`config.mk`:
```
export PLATFORM = asap7
export DESIGN_NAME = p2s_serializer
export DESIGN_NICKNAME = d
export VERILOG_FILES = /design/src/rtl/p2s_serializer.sv
export SDC_FILE = /design/constraint.sdc
export NUM_CORES = 1
export LEC_CHECK = 0
export ABC_AREA = 1
export BUFFER_PORTS_ARGS = -buffer_cell BUFx2_ASAP7_75t_R
export CORE_ASPECT_RATIO = 1.2
export CORE_MARGIN = 0.5
export CORE_UTILIZATION = 51
export CORNER = BC
export DETAILED_ROUTE_END_ITERATION = 8
export MAX_ROUTING_LAYER = M5
export PLACE_DENSITY = 0.81
export SETUP_SLACK_MARGIN = 15.0
export SYNTH_ARGS = -nofsm -noshare
export SYNTH_HDL_FRONTEND = slang
export SYNTH_SLANG_ARGS = --single-unit
export TNS_END_PERCENT = 1
```
`constraint.sdc`:
```
# times in ps, capacitances in fF
create_clock -name Clock -period 180 [get_ports Clock]
set_clock_uncertainty 15 [all_clocks]
set_input_delay 36 -clock Clock [delete_from_list [all_inputs] [get_ports Clock]]
set_output_delay 36 -clock Clock [all_outputs]
set_load 1 [all_outputs]
```
`src/rtl/p2s_serializer.sv`:
```
// p2s_serializer: parallel-to-serial shifter with valid/ready word load.
//
// A WIDTH-bit word is accepted over a load_valid/load_ready handshake and
// shifted out one bit per shift_en strobe, MSB- or LSB-first. The next word
// can be accepted in the same cycle the final bit is consumed, so
// back-to-back frames run without a gap.
//
// Ports:
//   Clock       in   rising-edge clock
//   rst         in   asynchronous reset, active-high
//   data        in   parallel word to serialise
//   load_valid  in   data is valid this cycle
//   load_ready  out  block accepts data this cycle
//   shift_en    in   bit strobe; the current bit is consumed when 1
//   sIn         in   fill bit shifted in at the vacated end
//   sOut        out  current serial bit
//   sOut_valid  out  sOut holds a frame bit
//   last        out  sOut is the final bit of the frame
//   busy        out  a frame is in progress
//   done        out  one-cycle pulse after the final bit is consumed
module p2s_serializer #(
    parameter int unsigned WIDTH     = 10,
    parameter bit          MSB_FIRST = 1'b1
) (
    input  logic             Clock,
    input  logic             rst,
    input  logic [WIDTH-1:0] data,
    input  logic             load_valid,
    output logic             load_ready,
    input  logic             shift_en,
    input  logic             sIn,
    output logic             sOut,
    output logic             sOut_valid,
    output logic             last,
    output logic             busy,
    output logic             done
);

    localparam int unsigned          CntW   = $clog2(WIDTH);
    localparam logic [CntW-1:0]      CntMax = CntW'(WIDTH - 1);

    typedef enum logic [0:0] {StIdle, StShift} state_e;

    state_e           state;
    logic [WIDTH-1:0] shreg;
    logic [CntW-1:0]  cnt;     // remaining bits minus one
    logic             final_bit;

    // Final bit of the frame is being consumed this cycle.
    assign final_bit  = (state == StShift) && shift_en && (cnt == '0);

    assign load_ready = (state == StIdle) || final_bit;
    assign busy       = (state == StShift);
    assign sOut_valid = (state == StShift);
    assign last       = (state == StShift) && (cnt == '0);
    assign sOut       = (state == StShift) && (MSB_FIRST ? shreg[WIDTH-1] : shreg[0]);

    always_ff @(posedge Clock or posedge rst) begin
        if (rst) begin
            state <= StIdle;
            shreg <= '0;
            cnt   <= '0;
            done  <= 1'b0;
        end else begin
            done <= 1'b0;
            unique case (state)
                StIdle: begin
                    if (load_valid) begin
                        shreg <= data;
                        cnt   <= CntMax;
                        state <= StShift;
                    end
                end
                StShift: begin
                    if (shift_en) begin
                        if (cnt == '0) begin
                            done <= 1'b1;
                            // Reload in the same cycle keeps back-to-back frames contiguous.
                            if (load_valid) begin
                                shreg <= data;
                                cnt   <= CntMax;
                            end else begin
                                state <= StIdle;
                            end
                        end else begin
                            if (MSB_FIRST) begin
                                shreg <= {shreg[WIDTH-2:0], sIn};
                            end else begin
                                shreg <= {sIn, shreg[WIDTH-1:1]};
                            end
                            cnt <= cnt - 1'b1;
                        end
                    end
                end
                default: state <= StIdle;
            endcase
        end
    end

endmodule
```
Word level (Yosys, flattened, before mapping)
Cells that the tools add are included.
{"block": "word_totals", "in_bits": 15, "regBits": 16, "mem_bits_rw": 0, "mem_bits_ro": 0, "latch_bits": 0, "output_inout_bits": 6, "elab_cells": 28, "memories": 0}
{"block": "op_classes", "n_reduce_logical": 6, "muxes": 15, "mul": 0, "order_cmp": 0, "div_mod_pow": 0, "n_addsub": 1, "n_shift": 0, "n_eq_ne": 1, "bitwise": 1}
{"operator": "10-bit 2-to-1 mux", "count": 3}
{"operator": "10-bit one-hot mux with 2 select lines", "count": 1}
{"operator": "4-bit 2-to-1 mux", "count": 3}
{"operator": "4-bit one-hot mux with 2 select lines", "count": 1}
{"operator": "1-bit 2-to-1 mux", "count": 6}
{"operator": "1-bit logical AND", "count": 4}
{"operator": "4-bit zero test", "count": 1}
{"operator": "4-bit by 1-bit subtractor with 4-bit output (second input constant)", "count": 1}
{"operator": "2-bit inequality test (second input constant)", "count": 1}
{"operator": "1-bit one-hot mux with 2 select lines", "count": 1}
{"operator": "1-bit logical OR", "count": 1}
{"operator": "1-bit NOT", "count": 1}

Depth between registers and ports, before layout
Gate-level depths: netlist (run 1).
{"block": "depth", "word_depth": 4, "mapped_depth": 8}

Worst setup path after synthesis (run 1)
OpenSTA, ideal clock, no wires.
{"block": "synth_timing", "kind": "reg-to-output", "from": "reg cnt[0]", "to": "out last", "t_arrival_ps": 134.3, "path_stages_with_launch": 5, "t_required_ps": 129.0, "n_path_buf": 1, "path_slack_ps": -5.3, "cell_sequence": "DFFASRHQNx1 AND2x4 NAND2x1 BUFx3 NOR2x1"}
{"block": "synth_between", "elab_chain_cells": 2}
{"element": "from (decl)", "line": "46", "source": "logic [CntW-1:0] cnt;"}
{"element": "from (signal assigned)", "line": "70", "source": "cnt <= CntMax;"}
{"element": "from (signal assigned)", "line": "81", "source": "cnt <= CntMax;"}
{"element": "from (signal assigned)", "line": "91", "source": "cnt <= cnt - 1'b1;"}
{"element": "4-bit zero test", "line": "55", "source": "assign last = (state == StShift) && (cnt == '0);"}
{"element": "1-bit logical AND", "line": "55"}
{"element": "to (decl)", "line": "34", "source": "output logic last,"}
No other way between the ends.

Worst setup path after layout (run 1)
{"block": "layout_timing", "from": "reg cnt[1]", "to": "out last"}
Same word-level chain as after synthesis.

==> metrics.yaml, run 1 <==
outcome:
  outcome: "finished with violations"
  violations: "setup timing"
drt:
  drc_errors: 0
  vias: 1305
  dr.pass1.iters: 2
  wl_um: 350
  wl_m3_um: 200
  viasPerCell: 5.48
  drt_iter0_drc: 26
  m2_length_um: 121
  wl_per_cell_um: 1.47
  ant_nets: 0
  route.m4.wl_um: 19
sta:
  fin_crit_sh_pct: 110
  fin_ws_ps: -17.2
  max_freq_mhz: 5070
  slew-limit-headroom_pct: 67.4
  rsz0062_at_grt: "true"
  period_minus_slack_ps: 197
  drv_slew: 0
  tightestPinTransition_ps: 104
  setup_viol: 15
  hold_viol_final: 0
floorplan:
  die_h_um: 7.53
  io_pins: 21
  die-area_sq_um: 48.5
  core_area_sq_um: 34.6
  die_w_um: 6.44
  start_util_pct: 52.3
  rows: 24
layout:
  n_antenna_cell: 0
  area_delta_synth_final_pct: 34.2
  final_util_pct: 70.2
  final_nets: 206
  drive_gt1_share_pct: 38.4
  fin_area_sq_um: 24.3
critical_path:
  crit_type: "reg -> out"
  cp.depth: 5
  path_buf_inv: 2
  slowest_delay_ps: 51
  endpoint_kind: "output pin"
  worst-path-max-fanout: 3
  cp_top_family: "flip-flops"
  crit_start: "cnt[1]"
  rr_worst_depth: 7
  worstPathCellList: "BUFx3 > AND2x4 > NAND2x2 > NOR2x1 > BUFx3"
  cp.arrival_ps: 146
  crit_required_ps: 129
  r2r_start: "cnt[1]"
  cpMostUsedCell: "BUFx3"
  cp_slowest_cell: "DFFASRHQNx1"
  startpoint_type: "register"
  r2r_setup_slack_ps: -9
yosys:
  ys_top_cells_by_area: "DFFASRHQNx1, NAND2x2, NAND3x1"
  yosys_register_bits: 16
  synth_flop_cell: "DFFASRHQNx1"
  synth_top_area_share_pct: 33.5
  yosys.area.top_type: "DFFASRHQNx1"
  mappedNetlistArea_sq_um: 18.1
  yosysUniqueCellTypes: 22
  yosysSeqAreaShare_pct: 33.5
  yosysWarnings: 1
  synthCells: 133
  ys_async_sr_fraction_pct: 100
  syn-mean-instance-area_sq_um: 0.136
place:
  dp_hpwl_um: 261
  place_ws_ps: 3.74
  port_buffers: 20
  gp_congestion: 0.530
  placed_cell_area_sq_um: 22.4
min_path:
  hold_depth: 2
  min_path_type: "in -> reg"
  worstHoldStart: "shift_en"
clocking:
  ctsHoldBuffers: 0
  cts_max_level: 1
  cts_tree: "done"
  clock_path_buffers: 2
  cts_buffers: 3
  clk_latency_ps: 33
  clk_pin_slew_ps: 21
  cts_sinks: 16
  cts_root_buffer: "BUFx2"
pwr:
  p_per_area_nw_per_um2: 37000
  ir_drop_v: 0.0136
  p_leak_nw: 14.3
grt:
  grt_use_total_pct: 12.4
  grt_max_degree: 17
  grt_overflow: 0
  grt_pass1_vias: 1335
  grt_pass1_wl_um: 597
run:
  cap_violations: 0
sequential cells by signal (all words and copies together), names as in the netlist:
signal,flops
done,1
cnt,4
shreg,10
busy,1
where the power goes:
group / leakage [nW] / switching (W) / internal, W / total (W)
clock network: 0.283 / 0.0000441 / 0.0000475 / 0.0000916
logic: 12.2 / 0.000312 / 0.000259 / 0.000571
registers: 1.79 / 0.0000431 / 0.000194 / 0.000237
path summary, 6_finish.rpt:
check / to
worst max-delay path: last
worst min-delay path: done
worst max register to register: shreg[7]
worst min register to register: shreg[9]
max in group asynchronous: shreg[8]
min in group asynchronous: shreg[1]
worst reg2reg max path, stage delays in order, from the launching register on:
cell and delay, ps:
DFFASRHQNx1 50, BUFx3 17, AND2x4 15, NAND2x2 7, BUFx3 16, NAND2x2 27, NAND3x1 17, NAND2x2 12
cell usage in the layout (no fill, tap or decap), drive strengths merged:
cell type / n
BUF: 50
TIEHI: 16
DFFASRHQN: 16
OAI21: 13
NOR2: 18
AOI21: 12
NAND3: 10
AND3: 2
AO21: 2
INV: 18
NAND2: 28
AND2: 3
OAI22: 2
Yosys cell counts (2+ instances only):
| master | instances |
|---|---|
| NOR2x1 | 17 |
| AND3x1 | 2 |
| OAI22x1 | 2 |
| NAND3x1 | 10 |
| DFFASRHQNx1 | 16 |
| AOI21x1 | 12 |
| OAI21x1 | 13 |
| AND2x4 | 2 |
| NAND2x1 | 16 |
| BUFx6f | 2 |
| NAND2x2 | 12 |
| BUFx3 | 3 |
| BUFx2 | 3 |
| INVx1 | 15 |
cells by family (layout without fill, tap and decap cells):
| logic type | Yosys count | count (layout) | share of synthesized area, % |
|---|---|---|---|
| compound gates | 29 | 29 | 18.8 |
| buf+inv | 26 | 68 | 9.18 |
| flops | 16 | 16 | 33.5 |
| other cells | 1 | 16 | 0.242 |
| simple gates | 61 | 61 | 38.3 |
per-stage QoR:
stage | TNS (ps) | total power, W | hold WS (ps) | cells
6_report | -118 | 0.000900 | 0.630 | 238
5_1_grt | -191 | 0.000927 | 0.429 | 238
4_1_cts | -98.3 | 0.000891 | 0.540 | 238
3_5_place_dp | 0 | 0.000732 | 37.1 | 223
3_3_place_gp | 0 | 0.000722 | 35.9 | 223
2_1_floorplan | 0 | 0.000637 | 20.9 | 148
cell type report:
class | count | area [sq um]
tie cells | 16 | 0.700
flip-flops and latches | 16 | 6.07
repair buffers | 46 | 4.32
multi-input cells | 90 | 10.5
clock buffers | 4 | 0.394
well taps | 48 | 1.40
inverters | 18 | 0.919
fillers | 198 | 10.3
repair_timing:
action / 4_1_cts / 5_1_grt
endpoints found under the hold margin: 0 / 0
resized for setup: 16 / 2
gates cloned: 0 / 0
setup buffers: 11 / 0
pin swaps: 28 / 3
endpoints found under the setup margin: 18 / 19
per-layer routing:
| metal | share of wire, % | vias to the layer above | GRT usage [%] |
|---|---|---|---|
| M3 | 57 | 54 | 21.3 |
| M1 | - | 512 | - |
| M2 | 35 | 726 | 20.6 |
| M6 | 0 | 0 | - |
| M5 | 2.6 | 0 | 2.52 |
| M4 | 5.4 | 13 | 1.82 |
| M7 | 0 | - | - |
Power figures use the tool's default switching activity.
==> inputs of run 2 (changes only) <==
Settings changed: CORE_UTILIZATION 51 to 61, PLACE_DENSITY 0.81 to 0.9.
Clock period 180 ps to 240 ps, I/O delays scaled along.
==> metrics.yaml, run 2 (synthesized netlist as in run 1, its figures left out) <==
grt:
  grt_use_total_pct: 13.2  # +0.73 points
  grt_pass1_wl_um: 520  # -13%
  grt_max_degree: 17  # unchanged
  grt_pass1_vias: 1213  # -9.1%
  grt_overflow: 0  # unchanged
place:
  port_buffers: 20  # unchanged
  gp_congestion: 0.543  # +2.4%
  dp_hpwl_um: 243  # -7.0%
clocking:
  cts_root_buffer: "BUFx2"
  cts_max_level: 1  # unchanged
  cts_sinks: 16  # unchanged
  cts_buffers: 3  # unchanged
  clk_latency_ps: 33  # about the same
  cts_tree: "done"
  cts_resized: 0  # -16
  clock_path_buffers: 2  # unchanged
  clk_pin_slew_ps: 21  # about the same
pwr:
  p_int_w: 0.000325  # -35%
  p_comb_share_pct: 58.4  # -5.0 points
  ir_drop_v: 0.0124  # -8.4%
  p_seq_share_pct: 30.3  # +3.9 points
  p_per_area_nw_per_um2: 27000  # -27%
  p_sw_share_pct: 46.2  # +1.9 points
  clockPowerShare_pct: 11.3  # +1.1 points
  power.switching_w: 0.000279  # -30%
  total_power_w: 0.000604  # -33%
  p_leak_nw: 12.0  # -16%
min_path:
  worstHoldStart: "shift_en"
  holdPathEnd: "done"
  min_path_type: "in -> reg"
  hold_depth: 2  # unchanged
drt:
  drt_iter0_drc: 22  # -15%
  route.m4.wl_um: 16  # -16%
  ant_nets: 0  # unchanged
  wl_um: 315  # -10%
  drc_errors: 0  # unchanged
  dr.pass1.iters: 2  # unchanged
  viasPerCell: 5.51  # +0.47%
  vias: 1212  # -7.1%
  wl_m3_um: 183  # -8.5%
  wl_per_cell_um: 1.43  # -2.6%
  m2_length_um: 105  # -13%
run:
  cap_violations: 0  # unchanged
critical_path:
  slowest_delay_ps: 55  # +4 ps
  worstPathCellList: "NAND2x2 > INVx1 > NAND2x1 > NOR2x1 > BUFx2"
  r2r_start: "cnt[1]"
  cp_slowest_cell: "DFFASRHQNx1"
  r2r_end: "shreg[9]"
  r2r_setup_slack_ps: 41  # +50 ps
  rr_worst_depth: 6  # -1
  crit_required_ps: 177  # +48 ps
  endpoint_kind: "output pin"
  worst-path-max-fanout: 3  # unchanged
  cp.arrival_ps: 158  # +12 ps
  crit_type: "reg -> out"
  startpoint_type: "register"
sta:
  setup_tns_ps: 0  # +118 ps
  rsz0062_at_grt: "true"
  period_minus_slack_ps: 221
  hold_viol_final: 0  # unchanged
  fin_crit_sh_pct: 92.2
  slew-limit-headroom_pct: 67.9  # +0.50 points
  max_freq_mhz: 4520
  setup_viol: 0  # -15
  drv_slew: 0  # unchanged
  tightestPinTransition_ps: 103  # -1.60 ps
layout:
  final_nets: 194  # -5.8%
  n_antenna_cell: 0  # unchanged
  regMostFlops: "shreg"
  top_regs: "shreg x10, cnt x4"
  final_cell_mix: "BUFx2, NOR2x1, NAND2x1, DFFASRHQNx1, TIEHIx1"
  area_delta_synth_final_pct: 23.4
  final_common_cell: "BUFx2"
  fillers: 143  # -28%
  largest_reg_flops: 10  # unchanged
  drive_gt1_share_pct: 32.6  # -5.8 points
floorplan:
  die_h_um: 6.97  # -7.4%
  die_w_um: 5.97  # -7.2%
  core_area_sq_um: 27.9  # -20%
  start_util_pct: 65.0  # +13 points
  die-area_sq_um: 41.6  # -14%
  rows: 21  # -13%
  io_pins: 21  # unchanged
outcome:
  outcome: "completed"
## run 2: cell count changes in the layout (fill, tap and decap cells not counted), moves of 2 or more
| cell | delta |
|---|---|
| BUFx3 | -8 |
| NAND2x2 | -2 |
| NAND2x1 | +2 |
| BUFx6f | -8 |
| BUFx2 | +4 |
## run 2: per-stage QoR
stage | hold WS, ps | std cells | setup WS (ps) | utilization, % | cell area, sq um
floorplan | 29.2 | 148 | 42.7 | - | 18.8
global placement | 30.4 | 210 | 40.0 | 76.7 | 21.4
detailed placement | 32.2 | 210 | 38.0 | 76.7 | 21.4
CTS | 12.5 | 217 | 16.6 | 79.3 | 22.1
global route | 11.3 | 220 | 14.4 | 80.2 | 22.4
finish | 13.0 | 220 | 18.8 | 80.2 | 22.4
## run 2: metal layers
layer / share of wire (%) / global-route usage, % / vias up
M2: 33 / 20.4 / 642
M4: 5.1 / 2.50 / 18
M5: 3.2 / 2.89 / 0
M7: 0 / - / -
M3: 58 / 22.9 / 64
M1: - / - / 488
M6: 0 / - / 0
## run 2: repair_timing
action	CTS	global route
hold buffers	0	0
setup buffers	3	3
cloned	0	0
endpoints found under the setup margin	4	2
## run 2: area by class of cell
type	count	area (sq um)	area share [%]
clock buffer	4	0.394	1.76
tie	16	0.700	3.13
timing repair buffer	34	2.74	12.3
tap	42	1.22	5.48
multi-input combinational	90	10.3	46.2
sequential	16	6.07	27.1
inverter	18	0.889	3.98
## run 2: power groups by stage
stage / registers, W / logic, W / clock network (W)
after floorplan: 0.000189 / 0.000281 / 0
after global placement: 0.000194 / 0.000313 / 0
after detailed placement: 0.000196 / 0.000317 / 0
after CTS: 0.000187 / 0.000333 / 0.0000692
after global routing: 0.000185 / 0.000366 / 0.0000721
final: 0.000183 / 0.000353 / 0.0000682
## run 2: worst max-delay path by stage
stage            from    endpoint  slack [ps]  depth (start not counted)
4_1_cts        cnt[2]        last          17                          5
6_report       cnt[3]        last          19                          5
3_3_place_gp     busy  load_ready          40                          4
3_5_place_dp   cnt[1]    shreg[3]          38                          6
2_1_floorplan  cnt[0]        last          43                          4
5_1_grt        cnt[3]        last          14                          5
## run 2: critical path, delay by kind of cell, from the launching register on
family,cells,cell delay [ps]
buf+inv,2,25
simple gates,3,45
flops,1,55
==> inputs of run 3 (changes only) <==
Settings changed: CORE_MARGIN 0.5 to 1.
==> metrics.yaml, run 3 (synthesized netlist as in run 1, its figures left out) <==
outcome:
  outcome: "completed"
drt:
  drc_errors: 0  # unchanged
  route.m4.wl_um: 28  # +75%
  viasPerCell: 5.69  # +3.3%
  drt_iter0_drc: 14  # -36%
  wl_m3_um: 201  # +9.8%
  m2_length_um: 115  # +9.5%
  vias: 1280  # +5.6%
  dr.pass1.iters: 2  # unchanged
  wl_per_cell_um: 1.58  # +10%
  wl_um: 355  # +13%
  ant_nets: 0  # unchanged
place:
  placed_cell_area_sq_um: 21.3  # -0.55%
  dp_hpwl_um: 251  # +3.3%
  gp_congestion: 0.521  # -4.1%
  port_buffers: 20  # unchanged
layout:
  final_common_cell: "BUFx2"
  drive_gt1_share_pct: 36.1  # +3.5 points
  final_nets: 200  # +3.1%
  largest_reg_flops: 10  # unchanged
  n_antenna_cell: 0  # unchanged
  regMostFlops: "shreg"
  multi_input_area_sq_um: 10.5  # +1.1%
  area_delta_synth_final_pct: 26.5
  fillers: 133  # -7.0%
  seq_area_sq_um: 6.07  # unchanged
  top_regs: "shreg x10, cnt x4"
  final_cell_mix: "BUFx2, BUFx3, NOR2x1"
  fin_area_sq_um: 22.9  # +2.5%
grt:
  grt_use_total_pct: 10.4  # -2.8 points
  grt_pass1_wl_um: 566  # +8.8%
  grt_overflow: 0  # unchanged
  grt_max_degree: 17  # unchanged
  grt_pass1_vias: 1290  # +6.3%
critical_path:
  cp_slowest_cell: "DFFASRHQNx1"
  path_buf_inv: 2  # unchanged
  worst-path-max-fanout: 6  # +3
  slowest_delay_ps: 59  # +3 ps
  cp_top_family: "flip-flops"
  cp.arrival_ps: 166  # +8 ps
  crit_type: "reg -> out"
  rr_worst_depth: 8  # +2
  worstPathCellList: "NAND2x2 > INVx2 > NAND2x2 > NOR2x1 > BUFx2"
  startpoint_type: "register"
  cp.depth: 5  # unchanged
  cpMostUsedCell: "NAND2x2"
  crit_required_ps: 177  # about the same
  endpoint_kind: "output pin"
clocking:
  cts_root_buffer: "BUFx2"
  cts_buffers: 3  # unchanged
  clk_latency_ps: 31  # about the same
  cts_max_level: 1  # unchanged
  cts_sinks: 16  # unchanged
  cts_tree: "done"
  clock_path_buffers: 2  # unchanged
  clk_pin_slew_ps: 20  # about the same
  ctsHoldBuffers: 0  # unchanged
sta:
  max_freq_mhz: 4360  # -3.5%
  drv_slew: 0  # unchanged
  fin_crit_sh_pct: 95.5  # +3.3 points
  period_minus_slack_ps: 229  # +7.99 ps
  tightestPinTransition_ps: 102  # -1.12 ps
  hold_viol_final: 0  # unchanged
  setup_tns_ps: 0  # unchanged
  slew-limit-headroom_pct: 68.2  # +0.35 points
  setup_viol: 0  # unchanged
  rsz0062_at_grt: "true"
pwr:
  ir_drop_v: 0.0142  # +15%
  p_per_area_nw_per_um2: 27400  # +1.3%
  p_leak_nw: 12.7  # +5.9%
min_path:
  min_path_type: "in -> reg"
  hold_depth: 2  # unchanged
floorplan:
  start_util_pct: 65.0  # unchanged
  io_pins: 21  # unchanged
  die_h_um: 7.97  # +14%
  die_w_um: 6.97  # +17%
  rows: 21  # unchanged
  die-area_sq_um: 55.6  # +33%
  core_area_sq_um: 27.9  # unchanged
run:
  cap_violations: 0  # unchanged
-- run 3: cell count changes in the layout (fill, tap and decap cells not counted) --
cell     before  now
BUFx3        13   19
NAND2x1      16   14
INVx1        15   14
BUFx2        23   22
BUFx8         1    0
INVx2         1    2
BUFx6f        1    2
NAND2x2      12   14
-- run 3: worst reg2reg max path, stage delays in order, from the launching register on --
cell and delay [ps]:
DFFASRHQNx1 57, BUFx3 23, NAND2x2 10, BUFx3 13, NOR2x1 11, OAI21x1 23
BUFx6f 23, OAI21x1 16, NAND2x2 8
-- run 3: stage by stage --
step,util [%],hold WS (ps),setup slack [ps],power [W],cells
floorplan,-,29.2,42.7,0.000470,148
global placement,76.3,32.1,33.2,0.000503,208
detailed placement,76.3,32.5,31.0,0.000510,208
CTS,78.5,14.6,2.49,0.000569,215
global route,82.2,14.2,7.23,0.000647,225
finish,82.2,14.9,10.8,0.000627,225
-- run 3: timing repair --
action / CTS / global route
endpoints found under the setup margin: 4 / 2
pin swaps: 0 / 4
setup buffers: 4 / 10
resized for setup: 0 / 4
-- run 3: report_power, final --
group	total (W)	switching, W	internal, W
combinational	0.000395	0.000225	0.000170
sequential	0.000185	0.0000388	0.000146
clock	0.0000474	0.0000303	0.0000171
-- run 3: final timing paths --
kind,startpoint,end,slack (ps)
max in group asynchronous,rst,shreg[3],170
min in group asynchronous,rst,shreg[9],21
worst max register to register,cnt[1],shreg[9],26
worst min-delay path,shift_en,done,15
worst min register to register,cnt[2],cnt[2],36
worst max-delay path,cnt[2],last,11
-- run 3: layer usage --
metal	track usage, %	vias up	share of wire (%)
M7	-	-	0
M6	-	0	0
M5	2.55	0	3.1
M4	1.33	14	7.9
M3	18.4	74	57
M2	16.1	693	32
M1	-	499	-
-- run 3: cell type report --
class                           count  area share (%)
Inverter                           18            3.95
Sequential cell                    16            26.5
Timing Repair Buffer               40            14.6
Multi-Input combinational cell     90            45.6
Clock buffer                        3           0.955
Tie cell                           16            3.06
Tap cell                           42            5.35
